This run uses the IHP SG13G2 PDK with a modified .lib file. The gates' delay, capacitance and power values were changed, so the results differ from those of the original IHP SG13G2. The other PDK files (.lef, .gds, wire RC) are unchanged.

$ cat config.mk
export PLATFORM = ihp-sg13g2
export DESIGN_NAME = pulse_decoder
export DESIGN_NICKNAME = d
export VERILOG_FILES = /design/src/rtl/pulse_decoder.sv
export SDC_FILE = /design/constraint.sdc
export NUM_CORES = 1
export LEC_CHECK = 0
export ABC_AREA = 1
export BUFFER_PORTS_ARGS = -buffer_cell sg13g2_buf_2
export CAP_MARGIN = 20
export CORE_MARGIN = 25
export CORE_UTILIZATION = 39
export DETAILED_ROUTE_END_ITERATION = 10
export HOLD_SLACK_MARGIN = 0.15
export LIB_FILES = /design/modified/sg13g2_stdcell_typ_1p20V_25C.lib
export PLACE_DENSITY = 0.68
export RECOVER_POWER = 50
export SYNTH_ARGS = -nofsm -noshare
export SYNTH_HDL_FRONTEND = slang
export SYNTH_SLANG_ARGS = --single-unit
export TNS_END_PERCENT = 20
$ cat constraint.sdc
create_clock -name clk_in -period 1.75 [get_ports clk_in]
set_input_delay 0.175 -clock clk_in [delete_from_list [all_inputs] [get_ports clk_in]]
set_output_delay 0.175 -clock clk_in [all_outputs]
set_load 0.1 [all_outputs]
$ cat src/rtl/pulse_decoder.sv
// Pulse-width decoder: synchronises and glitch-filters sgn_in, measures high pulses and low gaps,
// and decodes bits, minute markers and frame alignment.
module pulse_decoder #(
  parameter int unsigned CNT_W       = 16,
  parameter int unsigned FILT        = 4,
  parameter int unsigned T_MIN       = 50,
  parameter int unsigned T_SPLIT     = 850,
  parameter int unsigned T_MAX       = 1500,
  parameter int unsigned T_GAP       = 2500,
  parameter bit          LONG_IS_ONE = 1'b0
) (
  input  logic       clk_in,
  input  logic       GSR,
  input  logic       sgn_in,
  output logic       bit_out,
  output logic       flag_out,
  output logic       err_out,
  output logic       min_out,
  output logic [5:0] idx_out,
  output logic       sync_out
);

  localparam int unsigned FW = (FILT > 1) ? $clog2(FILT) : 1;
  localparam logic [CNT_W-1:0] TMIN_C   = CNT_W'(T_MIN);
  localparam logic [CNT_W-1:0] TSPLIT_C = CNT_W'(T_SPLIT);
  localparam logic [CNT_W-1:0] TMAX_C   = CNT_W'(T_MAX);
  localparam logic [CNT_W-1:0] TGAP_C   = CNT_W'(T_GAP);
  localparam logic [5:0]       IDX_LAST = 6'd59;

  typedef enum logic {HUNT = 1'b0, LOCK = 1'b1} state_t;

  state_t           state_q, state_d;
  logic             sync1_q, sync2_q;
  logic             filt_q, filt_d, filt_prev_q;
  logic [FW-1:0]    fcnt_q, fcnt_d;
  logic [CNT_W-1:0] hcnt_q, hcnt_d, lcnt_q, lcnt_d;
  logic             bit_q, bit_d, flag_q, flag_d, err_q, err_d, min_q, min_d;
  logic [5:0]       idx_q, idx_d;
  logic             rise, fall, legal;

  assign rise  = filt_q & ~filt_prev_q;
  assign fall  = ~filt_q & filt_prev_q;
  assign legal = (hcnt_q >= TMIN_C) && (hcnt_q <= TMAX_C);

  always_comb begin
    filt_d = filt_q;
    fcnt_d = '0;
    // Count consecutive synchronised samples that disagree with the filtered level.
    if (sync2_q != filt_q) begin
      if (fcnt_q == FW'(FILT - 1)) begin
        filt_d = sync2_q;
      end else begin
        fcnt_d = fcnt_q + 1'b1;
      end
    end
  end

  always_comb begin
    hcnt_d = hcnt_q;
    lcnt_d = lcnt_q;
    if (fall) begin
      hcnt_d = '0;
    end else if (filt_q && (hcnt_q != '1)) begin
      hcnt_d = hcnt_q + 1'b1;
    end
    if (rise) begin
      lcnt_d = '0;
    end else if (!filt_q && (lcnt_q != '1)) begin
      lcnt_d = lcnt_q + 1'b1;
    end
  end

  always_comb begin
    state_d = state_q;
    bit_d   = bit_q;
    idx_d   = idx_q;
    flag_d  = 1'b0;
    err_d   = 1'b0;
    min_d   = 1'b0;
    if (fall) begin
      if (legal && (idx_q != IDX_LAST)) begin
        flag_d = 1'b1;
        bit_d  = (hcnt_q > TSPLIT_C) ? LONG_IS_ONE : ~LONG_IS_ONE;
        idx_d  = idx_q + 6'd1;
      end else begin
        err_d   = 1'b1;
        state_d = HUNT;
      end
    end
    if (rise && (lcnt_q > TGAP_C)) begin
      min_d   = 1'b1;
      idx_d   = '0;
      state_d = LOCK;
    end
  end

  always_ff @(posedge clk_in) begin
    if (GSR) begin
      state_q     <= HUNT;
      sync1_q     <= 1'b0;
      sync2_q     <= 1'b0;
      filt_q      <= 1'b0;
      filt_prev_q <= 1'b0;
      fcnt_q      <= '0;
      hcnt_q      <= '0;
      lcnt_q      <= '0;
      bit_q       <= 1'b0;
      flag_q      <= 1'b0;
      err_q       <= 1'b0;
      min_q       <= 1'b0;
      idx_q       <= '0;
    end else begin
      state_q     <= state_d;
      sync1_q     <= sgn_in;
      sync2_q     <= sync1_q;
      filt_q      <= filt_d;
      filt_prev_q <= filt_q;
      fcnt_q      <= fcnt_d;
      hcnt_q      <= hcnt_d;
      lcnt_q      <= lcnt_d;
      bit_q       <= bit_d;
      flag_q      <= flag_d;
      err_q       <= err_d;
      min_q       <= min_d;
      idx_q       <= idx_d;
    end
  end

  assign bit_out  = bit_q;
  assign flag_out = flag_q;
  assign err_out  = err_q;
  assign min_out  = min_q;
  assign idx_out  = idx_q;
  assign sync_out = (state_q == LOCK);

endmodule

$ cat ihp-sg13g2_excerpts/config.mk
# Some lines of ihp-sg13g2/config.mk
# A value set with ?= is a default, which the design's own settings replace.
export DONT_USE_CELLS += \
sg13g2_lgcp_1 \
sg13g2_sighold \
sg13g2_slgcp_1 \
sg13g2_dfrbp_2
export MIN_ROUTING_LAYER    ?= Metal2
export MAX_ROUTING_LAYER    ?= Metal5
$ cat ihp-sg13g2_excerpts/tech.lef
# Some lines of ihp-sg13g2/lef/sg13g2_tech.lef
LAYER Metal1
  TYPE ROUTING ;
  DIRECTION HORIZONTAL ;
  PITCH 0.42 ;
  WIDTH 0.16 ;
END Metal1
LAYER Metal2
  TYPE ROUTING ;
  DIRECTION VERTICAL ;
  PITCH 0.48 ;
  WIDTH 0.20 ;
END Metal2
LAYER Metal3
  TYPE ROUTING ;
  DIRECTION HORIZONTAL ;
  PITCH 0.42 ;
  WIDTH 0.20 ;
END Metal3
LAYER Metal4
  TYPE ROUTING ;
  DIRECTION VERTICAL ;
  PITCH 0.48 ;
  WIDTH 0.20 ;
END Metal4
LAYER Metal5
  TYPE ROUTING ;
  DIRECTION HORIZONTAL ;
  PITCH 0.42 ;
  WIDTH 0.20 ;
END Metal5
# Some lines of ihp-sg13g2/lef/sg13g2_stdcell.lef
SITE CoreSite
  CLASS CORE ;
  SIZE 0.48 BY 3.78 ;
END CoreSite
$ cat ihp-sg13g2_excerpts/setRC.tcl
# Some lines of ihp-sg13g2/setRC.tcl
# Resistance in kohm and capacitance in pF, per um of wire. Final timing uses extracted values instead.
set_layer_rc -layer Metal2 -resistance 2.53519E-03 -capacitance 1.69121E-04
set_layer_rc -layer Metal3 -resistance 1.54329E-03 -capacitance 1.82832E-04
set_layer_rc -layer Metal4 -resistance 6.31424E-04 -capacitance 1.66454E-04
set_layer_rc -layer Metal5 -resistance 6.84051E-04 -capacitance 8.57431E-05
set_wire_rc -signal -resistance 2.07259E-03 -capacitance 1.73072E-04
set_wire_rc -clock -resistance 2.48603E-03 -capacitance 1.44812E-04
$ cat ihp-sg13g2_excerpts/modified/cells.lib
/* modified .lib (not the original values) */
/* Excerpt of the modified library that the flow read. It holds, for a selection of cell families,
   the type with the most instances after synthesis of the first run. It also covers part of the
   worst setup path after layout of the first run. Some of that path's arcs have their delay table,
   with only the index points near the path's slews and loads. The other tables are samples, cut to
   their first index points. Everything else is left out. */
/* /design/modified/sg13g2_stdcell_typ_1p20V_25C.lib (modified) */
library (sg13g2_stdcell_typ_1p20V_25C) {
  delay_model : table_lookup;
  capacitive_load_unit (1,pf);
  leakage_power_unit : "1pW";
  time_unit : "1ns";
  voltage_unit : "1V";
  nom_voltage : 1.2;
  power_lut_template (POWER_7x7ds1) {
    variable_1 : input_transition_time;
    variable_2 : total_output_net_capacitance;
  }
  lu_table_template (TIMING_DELAY_7x7ds1) {
    variable_1 : input_net_transition;
    variable_2 : total_output_net_capacitance;
  }
  power_lut_template (passive_POWER_7x1ds1) {
    variable_1 : input_transition_time;
  }
  cell (sg13g2_a21oi_1) {
    area : 9.072;
    cell_leakage_power : 67.5414;
    pin (Y) {
      direction : "output";
      function : "!((A1*A2)+B1)";
      timing () {
        related_pin : "A1";
        timing_sense : negative_unate;
        timing_type : combinational;
        cell_rise (TIMING_DELAY_7x7ds1) {
          index_1 ("0.0186, 0.0966, 0.174");
          index_2 ("0.001, 0.0234, 0.039");
          values ( \
            "0.0637979, 0.243036, 0.365481", \
            "0.098801, 0.28718, 0.410202", \
            "0.117962, 0.324295, 0.448882" \
          );
        }
      }
    }
    pin (A1) {
      direction : "input";
      capacitance : 0.00259197;
    }
    pin (A2) {
      direction : "input";
      capacitance : 0.00262256;
    }
    pin (B1) {
      direction : "input";
      capacitance : 0.00247533;
    }
  }
  cell (sg13g2_and2_1) {
    area : 9.072;
    cell_leakage_power : 149.995;
    pin (X) {
      direction : "output";
      function : "(A*B)";
      timing () {
        related_pin : "A";
        timing_sense : positive_unate;
        timing_type : combinational;
        cell_rise (TIMING_DELAY_7x7ds1) {
          index_1 ("0.0186, 0.0966, 0.174");
          index_2 ("0.001, 0.0234, 0.039");
          values ( \
            "0.0676235, 0.137784, 0.182361", \
            "0.100457, 0.17161, 0.216109", \
            "0.122003, 0.193999, 0.238729" \
          );
        }
      }
    }
    pin (A) {
      direction : "input";
      capacitance : 0.00254256;
    }
    pin (B) {
      direction : "input";
      capacitance : 0.00253612;
    }
  }
  cell (sg13g2_buf_1) {
    area : 7.2576;
    cell_leakage_power : 95.9758;
    pin (X) {
      direction : "output";
      function : "A";
      timing () {
        related_pin : "A";
        timing_sense : positive_unate;
        timing_type : combinational;
        cell_rise (TIMING_DELAY_7x7ds1) {
          index_1 ("0.0186, 0.0966, 0.174");
          index_2 ("0.0234, 0.039, 0.0648");
          values ( \
            "0.109549, 0.150946, 0.219278", \
            "0.141767, 0.183231, 0.251455", \
            "0.16224, 0.203626, 0.271965" \
          );
        }
        cell_fall (TIMING_DELAY_7x7ds1) {
          index_1 ("0.0966, 0.174");
          index_2 ("0.001, 0.0234");
          values ( \
            "0.0812072, 0.135029", \
            "0.10015, 0.155291" \
          );
        }
      }
    }
    pin (A) {
      direction : "input";
      capacitance : 0.0026029;
    }
  }
  cell (sg13g2_dfrbpq_1) {
    area : 48.9888;
    cell_leakage_power : 617.724;
    pin (Q) {
      direction : "output";
      function : "IQ";
    }
    pin (CLK) {
      direction : "input";
      capacitance : 0.00296356;
      internal_power () {
        rise_power (passive_POWER_7x1ds1) {
          index_1 ("0.0186, 0.0966, 0.174");
          values ( \
            "0.0134771, 0.0130058, 0.013038" \
          );
        }
      }
    }
    pin (D) {
      direction : "input";
      capacitance : 0.00151899;
    }
    pin (RESET_B) {
      direction : "input";
      capacitance : 0.00544273;
    }
    ff (IQ,IQN) {
      clear : "RESET_B'";
      clocked_on : "CLK";
      next_state : "D";
    }
  }
  cell (sg13g2_dfrbpq_2) {
    area : 50.8032;
    pin (Q) {
      direction : "output";
      function : "IQ";
      timing () {
        related_pin : "CLK";
        timing_sense : non_unate;
        timing_type : rising_edge;
        cell_rise (TIMING_DELAY_7x7ds1) {
          index_1 ("0.0186, 0.0966");
          index_2 ("0.001, 0.0468");
          values ( \
            "0.226097, 0.322981", \
            "0.276788, 0.37366" \
          );
        }
      }
    }
    pin (CLK) {
      direction : "input";
      capacitance : 0.00297359;
    }
    pin (D) {
      direction : "input";
      capacitance : 0.00152291;
    }
    pin (RESET_B) {
      direction : "input";
      capacitance : 0.00548987;
    }
    ff (IQ,IQN) {
      clear : "RESET_B'";
      clocked_on : "CLK";
      next_state : "D";
    }
  }
  cell (sg13g2_inv_1) {
    area : 5.4432;
    cell_leakage_power : 41.5821;
    pin (Y) {
      direction : "output";
      function : "!(A)";
      timing () {
        related_pin : "A";
        timing_sense : negative_unate;
        timing_type : combinational;
        cell_rise (TIMING_DELAY_7x7ds1) {
          index_1 ("0.0186, 0.0966");
          index_2 ("0.001, 0.0234");
          values ( \
            "0.0298188, 0.123101", \
            "0.0577584, 0.1847" \
          );
        }
      }
    }
    pin (A) {
      direction : "input";
      capacitance : 0.00324022;
    }
  }
  cell (sg13g2_nand2_1) {
    area : 7.2576;
    cell_leakage_power : 52.8096;
    pin (Y) {
      direction : "output";
      function : "!(A*B)";
    }
    pin (A) {
      direction : "input";
      capacitance : 0.00314566;
    }
    pin (B) {
      direction : "input";
      capacitance : 0.00324615;
    }
  }
  cell (sg13g2_nand3_1) {
    area : 9.072;
    pin (Y) {
      direction : "output";
      function : "!(A*B*C)";
      timing () {
        related_pin : "B";
        timing_sense : negative_unate;
        timing_type : combinational;
        cell_fall (TIMING_DELAY_7x7ds1) {
          index_1 ("0.0186, 0.0966, 0.174, 0.3294");
          index_2 ("0.001, 0.0234");
          values ( \
            "0.0778396, 0.275419", \
            "0.115779, 0.325675", \
            "0.140798, 0.371732", \
            "0.174531, 0.450449" \
          );
        }
      }
    }
    pin (A) {
      direction : "input";
      capacitance : 0.00313895;
    }
    pin (B) {
      direction : "input";
      capacitance : 0.00328034;
    }
    pin (C) {
      direction : "input";
      capacitance : 0.0032473;
    }
  }
  cell (sg13g2_nor2_1) {
    area : 7.2576;
    cell_leakage_power : 94.5328;
    pin (Y) {
      direction : "output";
      function : "!(A+B)";
      timing () {
        related_pin : "B";
        timing_sense : negative_unate;
        timing_type : combinational;
        cell_rise (TIMING_DELAY_7x7ds1) {
          index_1 ("0.0186, 0.0966");
          index_2 ("0.001, 0.0234");
          values ( \
            "0.0386336, 0.182994", \
            "0.0635669, 0.221475" \
          );
        }
      }
      internal_power () {
        related_pin : "B";
        rise_power (POWER_7x7ds1) {
          index_1 ("0.0186, 0.0966");
          index_2 ("0.001, 0.0234");
          values ( \
            "0.00324202, 0.0038484", \
            "0.00312094, 0.00348078" \
          );
        }
      }
    }
    pin (A) {
      direction : "input";
      capacitance : 0.00279743;
    }
    pin (B) {
      direction : "input";
      capacitance : 0.00268554;
    }
  }
  cell (sg13g2_nor4_2) {
    area : 21.7728;
    pin (Y) {
      direction : "output";
      function : "!(A+B+C+D)";
      timing () {
        related_pin : "A";
        timing_sense : negative_unate;
        timing_type : combinational;
        cell_rise (TIMING_DELAY_7x7ds1) {
          index_1 ("0.0966, 0.174");
          index_2 ("0.001, 0.0468");
          values ( \
            "0.148959, 0.449211", \
            "0.167112, 0.470503" \
          );
        }
      }
      timing () {
        related_pin : "D";
        timing_sense : negative_unate;
        timing_type : combinational;
        cell_rise (TIMING_DELAY_7x7ds1) {
          index_1 ("0.0186, 0.0966");
          index_2 ("0.001, 0.0468");
          values ( \
            "0.0678698, 0.370506", \
            "0.0943255, 0.398429" \
          );
        }
      }
    }
    pin (A) {
      direction : "input";
      capacitance : 0.00529817;
    }
    pin (B) {
      direction : "input";
      capacitance : 0.00525979;
    }
    pin (C) {
      direction : "input";
      capacitance : 0.0052183;
    }
    pin (D) {
      direction : "input";
      capacitance : 0.00509125;
    }
  }
  cell (sg13g2_o21ai_1) {
    area : 9.072;
    cell_leakage_power : 148.169;
    pin (Y) {
      direction : "output";
      function : "!((A1+A2)*B1)";
      timing () {
        related_pin : "A1";
        timing_sense : negative_unate;
        timing_type : combinational;
        cell_rise (TIMING_DELAY_7x7ds1) {
          index_1 ("0.0186, 0.0966, 0.174");
          index_2 ("0.001, 0.0234");
          values ( \
            "0.0775361, 0.259407", \
            "0.110604, 0.296997", \
            "0.132105, 0.329167" \
          );
        }
      }
    }
    pin (A1) {
      direction : "input";
      capacitance : 0.00269724;
    }
    pin (A2) {
      direction : "input";
      capacitance : 0.00267248;
    }
    pin (B1) {
      direction : "input";
      capacitance : 0.0025677;
    }
  }
  cell (sg13g2_tiehi) {
    area : 7.2576;
    cell_leakage_power : 41.2269;
    pin (L_HI) {
      direction : "output";
      function : "1";
    }
  }
  cell (sg13g2_xnor2_1) {
    area : 14.5152;
    cell_leakage_power : 146.075;
    pin (Y) {
      direction : "output";
      function : "!(A^B)";
      timing () {
        related_pin : "A";
        timing_sense : non_unate;
        timing_type : combinational;
        cell_rise (TIMING_DELAY_7x7ds1) {
          index_1 ("0.0186, 0.0966, 0.174");
          index_2 ("0.001, 0.0234");
          values ( \
            "0.0511323, 0.17523", \
            "0.0770215, 0.205468", \
            "0.0931044, 0.231585" \
          );
        }
      }
      internal_power () {
        related_pin : "B";
        rise_power (POWER_7x7ds1) {
          index_1 ("0.0186, 0.0966");
          index_2 ("0.001, 0.0234");
          values ( \
            "0.0123297, 0.0122785", \
            "0.0118071, 0.0120514" \
          );
        }
      }
    }
    pin (A) {
      direction : "input";
      capacitance : 0.00494718;
    }
    pin (B) {
      direction : "input";
      capacitance : 0.00447771;
    }
  }
}
(results with the modified .lib)
---- Use of the excerpt's cells after synthesis of the first run ----
instances and area
  library cell                   count  area (um^2)
  nor2_1                         71     515.3
  dfrbpq_1                       49     2400.5
  inv_1                          33     179.6
  xnor2_1                        26     377.4
  nand2_1                        22     159.7
  a21oi_1                        14     127.0
  nand3_1                        7      63.5
  o21ai_1                        7      63.5
  and2_1                         5      45.4
  buf_1                          5      36.3
  nor4_2                         2      43.5
  tiehi                          1      7.3
  types not in the excerpt (15)  116    1124.9
  all cells                      358    5143.8

---- Slew, load and delay along the final worst setup path of the first run ----
Extracted parasitics: loads include the wires, and delays are computed at the effective capacitance, not at the whole load.
launch
  kind .................................... flip-flop to flip-flop
  clock arrival at the launching flip-flop .. 0.2257 ns
arc by arc
  library cell  timing arc  transitions   input wire delay (ns)  slew at the input (ns)  load capacitance (pF)  cell delay (ns)
  dfrbpq_2      CLK -> Q    rise -> rise  0.0000                 0.0533                  0.0273                 0.3040
  nand3_1       B -> Y      rise -> fall  0.0003                 0.0899                  0.0071                 0.1695
  nor4_2        A -> Y      fall -> rise  0.0001                 0.1261                  0.0159                 0.2540
  nand3_1       B -> Y      rise -> fall  0.0002                 0.2075                  0.0032                 0.1713
  buf_1         A -> X      fall -> fall  0.0000                 0.1092                  0.0112                 0.1088
  nor4_2        D -> Y      fall -> rise  0.0002                 0.0429                  0.0116                 0.1461
  buf_1         A -> X      rise -> rise  0.0001                 0.1705                  0.0238                 0.1620
  nor3_1        C -> Y      rise -> fall  0.0006                 0.0986                  0.0038                 0.0621
  nor2_1        B -> Y      fall -> rise  0.0000                 0.0545                  0.0061                 0.0846
  nor2b_1       A -> Y      rise -> fall  0.0001                 0.0786                  0.0045                 0.0538
at the end point
  arrival time ............................ 1.7433 ns
  required time ........................... 1.8270 ns
  slack ................................... 0.0837 ns

(results with the modified .lib)
==> flow_summary.ini, run 1 <==
[status]
outcome = complete, no violations

[clock_network]
cts_sinks = 49
cts_tree = done
cts_buffer_depth = 2
worstSkewPairLatency_ns = 0.22
cts.clk_slew.worst_paths_ns = 0.05
cts_buffers = 9
cts_root_buf = buf_4
htree_num_levels = 3

[worst_setup_path]
critPathCaptureType = flop
r2r-end = hcnt_q[10]$_SDFFE_PP0P_
crit_path_end = hcnt_q[10]$_SDFFE_PP0P_
critPathArrivalTime_ns = 1.74
cp.depth = 9
cp_max_fo = 5
startpoint_type = flop
reg2reg_depth = 9
max_stage_delay_ns = 0.30
r2r_slack_ns = 0.08
critical_path.top_delay_family = simple AND/OR/NAND/NOR gates
path_class = flop to flop
crit_start = hcnt_q[4]$_SDFFE_PP0P_
cp.buffers_inverters = 2
crit_chain = nand3_1, nor4_2, nand3_1, buf_1, nor4_2, buf_1, nor3_1, nor2_1, nor2b_1
required_ns = 1.83
r2r-start = hcnt_q[4]$_SDFFE_PP0P_
cp_slowest_cell = dfrbpq_2

[global_route]
antenna_found_initial = 0
grt_start_max_net_pins = 9
grt_pass1_vias = 2402
gr-total-overflow = 0
grt_pass1_wl_um = 13800
grt_use_total_pct = 4.33

[floorplanning]
ioPinCount = 14
start_util_pct = 41.1
nWellTaps = 0
core_area_um2 = 12500
die_h_um = 165
row_count = 29
die_area_um2 = 27200
dieWidth_um = 165

[timing]
final_max_slew_viol_count = 0
holdWs_ns = 0.258
hold_viol = 0
rsz0062_at_grt = true
max-slew-margin-rel_pct = 83.2
drv_fanout = 0
worstMarginPinSlew_ns = 0.420
min_period_over_period_pct = 95.2
clock_skew_ns = 0.00860
min_period_ns = 1.67
setup_viol = 0
max_freq_mhz = 600

[placement]
dp.cells = 438
hpwl_um = 6260
io_buffers = 13
gp_congestion = 0.471

[yosys]
yosysTopAreaCellShare_pct = 46.7
syn-instance-count = 358
synth.largest_area_cell = dfrbpq_1
synth.cell_area_um2 = 5140
ys_ff_latch = 49
synthTopCellsByArea = dfrbpq_1 (47%), nor2_1 (10%), nor3_1 (9.3%), xnor2_1 (7.3%), nor2b_1 (5.8%)
synth_area_per_cell_um2 = 14.4
yosysWarningCount = 1
synth_cell_types = 27
synth-seq-area-share_pct = 46.7

[pwr]
ir_drop_mv = 9.84
p_sw_share_pct = 11.6
power_density_nw_per_um2 = 422
p_sw_mw = 0.299
internal_power_mw = 2.28
p_leak_nw = 319
pwr-share-clk_pct = 25.6
seqPwrFrac_pct = 72.1
comb_power_share_pct = 2.3

[routing]
wl_metal3_um = 3230
wl_per_cell_um = 17.7
drt_iter0_markers = 173
wl_metal4_um = 138
metal2_length_um = 4820
via_per_inst = 5.19
drt-total-wl_um = 8200
vias = 2398
dr.pass1.iters = 4
postRouteAntennaNets = 0
drcViolationCount = 0

[min_path]
hold_path_class = input port to flop

[finish]
drive_gt1_share_pct = 15.2
instances_no_fill = 462
layout_common_cells = nor2_1 (70), tiehi (49), nor3_1 (48)
final_common_cell = nor2_1
n_antenna_cell = 0
final_nets = 460
regArea_um2 = 2410
area_growth_pct = 18.8
multi_input_area_um2 = 2540
nFillCells = 746

[job]
cap_violations = 0
## worst min path at each step
stage / cells after the start / start / to
2_1_floorplan: 1 / GSR / sync1_q$_SDFF_PP0_
3_3_place_gp: 1 / sync1_q$_SDFF_PP0_ / sync2_q$_SDFF_PP0_
3_5_place_dp: 1 / sync1_q$_SDFF_PP0_ / sync2_q$_SDFF_PP0_
4_1_cts: 4 / GSR / filt_q$_SDFFE_PP0P_
5_1_grt: 4 / GSR / filt_q$_SDFFE_PP0P_
6_report: 4 / GSR / filt_q$_SDFFE_PP0P_
## cell families after synthesis
kind of cell	share of synthesized area (%)
AOI/OAI and AO/OA	3.70
xor gates and xnor gates	8.18
buffers and inverters	5.26
DFF	46.7
other	0.141
and+or+nand+nor	36.0
## synthesized netlist by cell type (all sizes together)
cell type and number:
o21ai 7, and3 2, xor2 3, inv 36
nor2b 34, nand4 1, nor4 6, and2 5
nand2b 2, nand2 28, buf 8, xnor2 26
a21oi 14, nand3 7, dfrbpq 49, tiehi 1
nor2 74, nor3 55
## flip-flops by register name, indices dropped and copies added, names as in the netlist, 2 cells and up
register	flops
hcnt_q	16
lcnt_q	16
idx_out	6
fcnt_q	2
## metrics by stage
step | power, mW | instance area (um^2) | util [%] | setup TNS (ns) | setup WS [ns]
floorplan | 1.93 | 5500 | - | 0 | 0.0273
global placement | 1.94 | 5750 | 45.9 | 0 | 0.0560
detailed placement | 1.94 | 5750 | 45.9 | -0.00637 | -0.00637
CTS | 2.59 | 5980 | 47.8 | 0 | 0.0461
global route | 2.64 | 6110 | 48.8 | -0.142 | -0.0260
finish | 2.58 | 6110 | 48.8 | 0 | 0.0837
## power groups by stage
stage                     Sequential [mW]  Combinational (mW)  Clock [mW]
after CTS                            1.85              0.0579       0.680
after detailed placement             1.88              0.0558           0
after floorplan                      1.88              0.0458           0
after global routing                 1.85              0.0659       0.718
after global placement               1.88              0.0555           0
final                                1.86              0.0595       0.661
## worst register-to-register path, stage by stage (launching register included)
cell      delay, ns
dfrbpq_2       0.30
nand3_1        0.17
nor4_2         0.25
nand3_1        0.17
buf_1          0.11
nor4_2         0.15
buf_1          0.16
nor3_1         0.06
nor2_1         0.08
nor2b_1        0.05
## repair_timing
item | in CTS | in global routing
endpoints found under the hold margin | 1 | 0
hold buffers | 1 | 0
resized for setup | 2 | 26
pin swaps | 1 | 5
setup buffers | 2 | 5
gates cloned | 0 | 0
setup endpoints to repair | 5 | 33
## final cells by class
class | instances | area share, %
flip-flops and latches | 49 | 39.5
inverters | 36 | 3.39
clock buffers | 16 | 3.18
multi-input cells | 264 | 41.6
repair buffers | 48 | 6.53
tie cells | 49 | 5.82
## per-layer routing
metal	up-vias	global-route usage [%]	part of all wire, %
Metal1	1340	-	-
Metal2	1022	11.4	59
Metal3	36	6.45	39
Metal4	0	0	1.7
Metal5	-	0	0
Note: power is estimated with default switching activity, not from simulation.
==> inputs of run 2 (changes only) <==
Settings changed: GPL_ROUTABILITY_DRIVEN from default to 0, REMOVE_ABC_BUFFERS from default to 1.
(results with the modified .lib)
==> run 2 against run 1 <==
Against the previous run: sequential power is essentially flat; design area fell by 0.71%; non-clock buffer count stayed put; setup slack better by 0.040 ns; sequential share of layout area grew 0.28 points; clock-buffer cell count unchanged; combinational power grew 2%; final cell count stayed put; core utilization shrank 0.35 points; critical path type unchanged.
==> flow_summary.ini, run 2 (same netlist as run 1, synthesis figures left out) <==
[worst_setup_path]
startpoint_type = flop
cp_common_cell = nor4_2
cp.buffers_inverters = 1
cp_max_fo = 5
crit_chain = nand3_1, nor4_2, nand2_2, nor4_2, nor2b_2, buf_1, nor3_1, nor2_1, nor2b_1
critPathCaptureType = flop
critPathArrivalTime_ns = 1.69
crit_start = hcnt_q[2]$_SDFFE_PP0P_
path_class = flop to flop
cp_slowest_cell = dfrbpq_1
critical_path.top_delay_family = simple AND/OR/NAND/NOR gates
required_ns = 1.81
max_stage_delay_ns = 0.30
r2r-start = hcnt_q[2]$_SDFFE_PP0P_

[global_route]
grt_start_max_net_pins = 9
grt_use_total_pct = 4.34
gr-total-overflow = 0
grt_pass1_vias = 2418
antenna_found_initial = 0
grt_pass1_wl_um = 13900

[routing]
wl_per_cell_um = 17.8
vias = 2412
drt-total-wl_um = 8240
dr.pass1.iters = 4
postRouteAntennaNets = 0
via_per_inst = 5.22
drcViolationCount = 0
drt_iter0_markers = 75

[timing]
drv_fanout = 0
max-slew-margin-rel_pct = 83.4
min_period_over_period_pct = 92.9
final_max_slew_viol_count = 0
hold_viol = 0
clock_skew_ns = 0.00718
max_freq_mhz = 615
worstMarginPinSlew_ns = 0.417
rsz0062_at_grt = true
setup_viol = 0
min_period_ns = 1.63

[floorplanning]
start_util_pct = 41.1
ioPinCount = 14
core_area_um2 = 12500
die_area_um2 = 27200
nWellTaps = 0
row_count = 29
dieWidth_um = 165
die_h_um = 165

[finish]
drive_gt1_share_pct = 13.0
multi_input_area_um2 = 2530
instances_no_fill = 462
area_growth_pct = 17.9
final_nets = 460
n_antenna_cell = 0
final_common_cell = nor2_1
layout_common_cells = nor2_1 (71), tiehi (49), nor3_1 (48)
nFillCells = 748
regArea_um2 = 2410

[pwr]
finalPower_mw = 2.58
p_leak_nw = 322
power_density_nw_per_um2 = 425
ir_drop_mv = 3.17

[placement]
dp.cells = 441
hpwl_um = 6400
io_buffers = 13

[clock_network]
cts.clk_slew.worst_paths_ns = 0.05
htree_num_levels = 3
cts_buffers = 9
cts_buffer_depth = 2
cts_tree = done
cts_sinks = 49
worstSkewPairLatency_ns = 0.22
cts_root_buf = buf_4

[min_path]
min_from = GSR
hold_path_class = input port to flop

[status]
outcome = complete, no violations

[job]
cap_violations = 0
-- run 2: tightest hold or removal path: stages --
cell,delay [ns]
buf_2,0.06
inv_1,0.09
o21ai_1,0.07
a21oi_1,0.05
-- run 2: worst paths after layout --
check / endpoint / slack [ns] / cells after the start
max: hcnt_q[2]$_SDFFE_PP0P_ / 0.12 / 9
min: filt_q$_SDFFE_PP0P_ / 0.26 / 4
max reg2reg: hcnt_q[2]$_SDFFE_PP0P_ / 0.12 / 9
min reg2reg: sync2_q$_SDFF_PP0_ / 0.34 / 1
-- run 2: layout make-up --
type	instances	share of cell area (%)
clock buffers	16	3.20
inverters	36	3.29
multi-input cells	264	41.7
flip-flops and latches	49	39.8
tie cells	49	5.86
repair buffers	48	6.16
-- run 2: through the flow --
| stage | util (%) | area (um^2) | setup WS [ns] | setup TNS, ns | hold WS [ns] |
|---|---|---|---|---|---|
| global route | 48.4 | 6070 | -0.0253 | -0.107 | 0.267 |
| CTS | 47.8 | 5990 | 0.0130 | 0 | 0.247 |
| global placement | 46.0 | 5760 | 0.0907 | 0 | 0.325 |
| detailed placement | 46.0 | 5760 | -0.0168 | -0.0193 | 0.325 |
| floorplan | - | 5420 | -0.127 | -0.971 | 0.242 |
| finish | 48.4 | 6070 | 0.124 | 0 | 0.260 |
-- run 2: power by group --
part           switching, mW  internal [mW]  total (mW)
sequential           0.00416           1.85        1.86
combinational         0.0286         0.0323      0.0609
clock                  0.264          0.394       0.658
total                  0.297           2.28        2.58
-- run 2: repair_timing --
action	in CTS	in global routing
gates resized for setup	1	22
hold endpoints to repair	1	0
setup endpoints to repair	7	37
pin swaps	1	7
hold buffers	1	0
setup buffers	1	3
-- run 2: metal layers --
layer / up-vias / routed length (um) / global-route usage [%]
Metal1: 1340 / - / -
Metal5: - / 0 / 0
Metal3: 31 / 3200 / 6.33
Metal4: 0 / 119 / 0
Metal2: 1041 / 4910 / 11.6
==> inputs of run 3 (changes only) <==
Settings changed: ABC_AREA 1 to default.
(results with the modified .lib)
==> run 3 against run 2 <==
Against the previous run: global-route usage fell by 0.28 points; sequential share of layout area rose by 5.4 points; sequential power barely moved; die area fell by 8.1%; setup slack barely moved; fmax barely moved; wire length fell by 18%; non-clock buffer count fell by 16; critical path depth fell by 3.
==> flow_summary.ini, run 3 <==
[routing]
via_per_inst = 5.64
drcViolationCount = 0
wl_per_cell_um = 18.9
vias = 2020
drt_iter0_markers = 115
postRouteAntennaNets = 0
dr.pass1.iters = 4
drt-total-wl_um = 6760

[global_route]
grt_pass1_wl_um = 11600
antenna_found_initial = 0
grt_pass1_vias = 2032
grt_use_total_pct = 4.06
gr-total-overflow = 0
grt_start_max_net_pins = 9

[timing]
min_period_ns = 1.63
final_max_slew_viol_count = 0
min_period_over_period_pct = 92.9
finalWorstSetupSlack_ns = 0.124
rsz0062_at_grt = false
setup_viol = 0
worstMarginPinSlew_ns = 0.411
max-slew-margin-rel_pct = 83.6
hold_viol = 0
clock_skew_ns = 0.00601
setup-tns-final_ns = 0
drv_fanout = 0
max_freq_mhz = 615

[yosys]
synth_area_per_cell_um2 = 17.0
synth.cells.most_frequent = dfrbpq_1 (49), nor2_1 (41), nor3_1 (21)
yosysWarningCount = 1
synth.cell_area_um2 = 4550
ys_ff_latch = 49
syn-instance-count = 268
synth_top_flop_cell = dfrbpq_1
synth.largest_area_cell = dfrbpq_1
yosysMostFrequentCell = dfrbpq_1
synth_cell_types = 34
yosysTopAreaCellShare_pct = 52.8
synth-seq-area-share_pct = 52.8
synthTopCellsByArea = dfrbpq_1 (53%), nor2_1 (6.5%), nor3_1 (4.2%), xor2_1 (4.1%), a21oi_1 (3.8%)

[clock_network]
cts_tree = done
cts_sinks = 49
worstSkewPairLatency_ns = 0.23
cts_buffer_depth = 2
cts_root_buf = buf_4
cts.clk_slew.worst_paths_ns = 0.05
htree_num_levels = 3
postCtsSetupBuffers = 0
cts_buffers = 9

[worst_setup_path]
required_ns = 1.80
critPathArrivalTime_ns = 1.67
critPathCaptureType = flop
cp.buffers_inverters = 1
max_stage_delay_ns = 0.28
cp_common_cell = nand3_1
path_class = flop to flop
cp_max_fo = 6
startpoint_type = flop
critical_path.top_delay_family = simple AND/OR/NAND/NOR gates
cp_slowest_cell = nand3_1
crit_chain = buf_1, nand3_1, or4_1, nor2_1, nand3_1, a21oi_1

[placement]
hpwl_um = 5150
dp.cells = 340
postPlaceCellArea_um2 = 5090
post-place-ws_ns = 0.0976
io_buffers = 13

[pwr]
p_leak_nw = 295
power_density_nw_per_um2 = 482
ir_drop_mv = 4.77

[floorplanning]
row_count = 28
dieWidth_um = 158
nWellTaps = 0
die_area_um2 = 25000
ioPinCount = 14
start_util_pct = 40.0
die_h_um = 158
core_area_um2 = 11400

[min_path]
hold_path_class = flop to flop

[finish]
drive_gt1_share_pct = 8.94
layout_common_cells = tiehi (49), dfrbpq_1 (45), nor2_1 (41)
final_core_util_pct = 46.8
final_area_um2 = 5320
instances_no_fill = 358
final_nets = 356
nFillCells = 695
n_antenna_cell = 0
area_growth_pct = 17.0
final_common_cell = tiehi

[job]
cap_violations = 0

[status]
outcome = complete, no violations
## run 3: changes by cell type in the layout (fill, tap and decap cells not counted), moves of 6 or more
| cell | previous run | this run |
|---|---|---|
| buf_1 | 38 | 29 |
| buf_2 | 16 | 8 |
| inv_1 | 34 | 9 |
| nand2_1 | 21 | 14 |
| nand2_2 | 7 | 1 |
| nand3_1 | 7 | 19 |
| nor2_1 | 71 | 41 |
| nor2b_1 | 30 | 8 |
| nor3_1 | 48 | 20 |
| nor3_2 | 7 | 1 |
| xnor2_1 | 26 | 9 |
| xor2_1 | 3 | 13 |
## run 3: report_power, final
group	internal, mW	switching (mW)
Clock	0.393	0.265
Sequential	1.85	0.00554
Combinational	0.0194	0.0278
Total	2.27	0.298
## run 3: final timing paths
path	startpoint	endpoint	slack, ns	cells after the start
hold reg to reg	sync1_q$_SDFF_PP0_	sync2_q$_SDFF_PP0_	0.34	1
setup reg to reg	hcnt_q[1]$_SDFFE_PP0P_	hcnt_q[15]$_SDFFE_PP0P_	0.12	6
setup / recovery	hcnt_q[1]$_SDFFE_PP0P_	hcnt_q[15]$_SDFFE_PP0P_	0.12	6
hold / removal	sync1_q$_SDFF_PP0_	sync2_q$_SDFF_PP0_	0.34	1
## run 3: metal layers
layer	wire [um]	track usage [%]	vias up
Metal5	6	0	-
Metal4	135	0	2
Metal3	2830	6.22	33
Metal2	3780	10.5	888
Metal1	-	-	1097
## run 3: what timing repair did
action                                 CTS  global route
resized for setup                        0             7
hold buffers                             2             0
setup endpoints to repair                0            14
endpoints found under the hold margin    4             0
## run 3: cell type report
class | instances | area (um^2) | area share (%)
clock buffers | 16 | 194 | 3.65
inverters | 11 | 63.5 | 1.19
multi-input cells | 201 | 2050 | 38.5
flip-flops and latches | 49 | 2410 | 45.2
tie cells | 49 | 356 | 6.68
repair buffers | 32 | 252 | 4.74
## run 3: kinds of logic after synthesis
group           count (synthesis)  synth area share (%)
simple gates                  147                  30.6
flops                          49                  52.8
compound gates                 31                  6.54
xor+xnor                       22                  7.02
buf+inv                        17                  2.55
mux                             1                 0.399
other cells                     1                 0.159
## run 3: through the flow
step	total power, mW	hold WS [ns]
2_1_floorplan	1.91	0.242
3_3_place_gp	1.93	0.323
3_5_place_dp	1.93	0.328
4_1_cts	2.58	0.348
5_1_grt	2.63	0.367
6_report	2.56	0.343
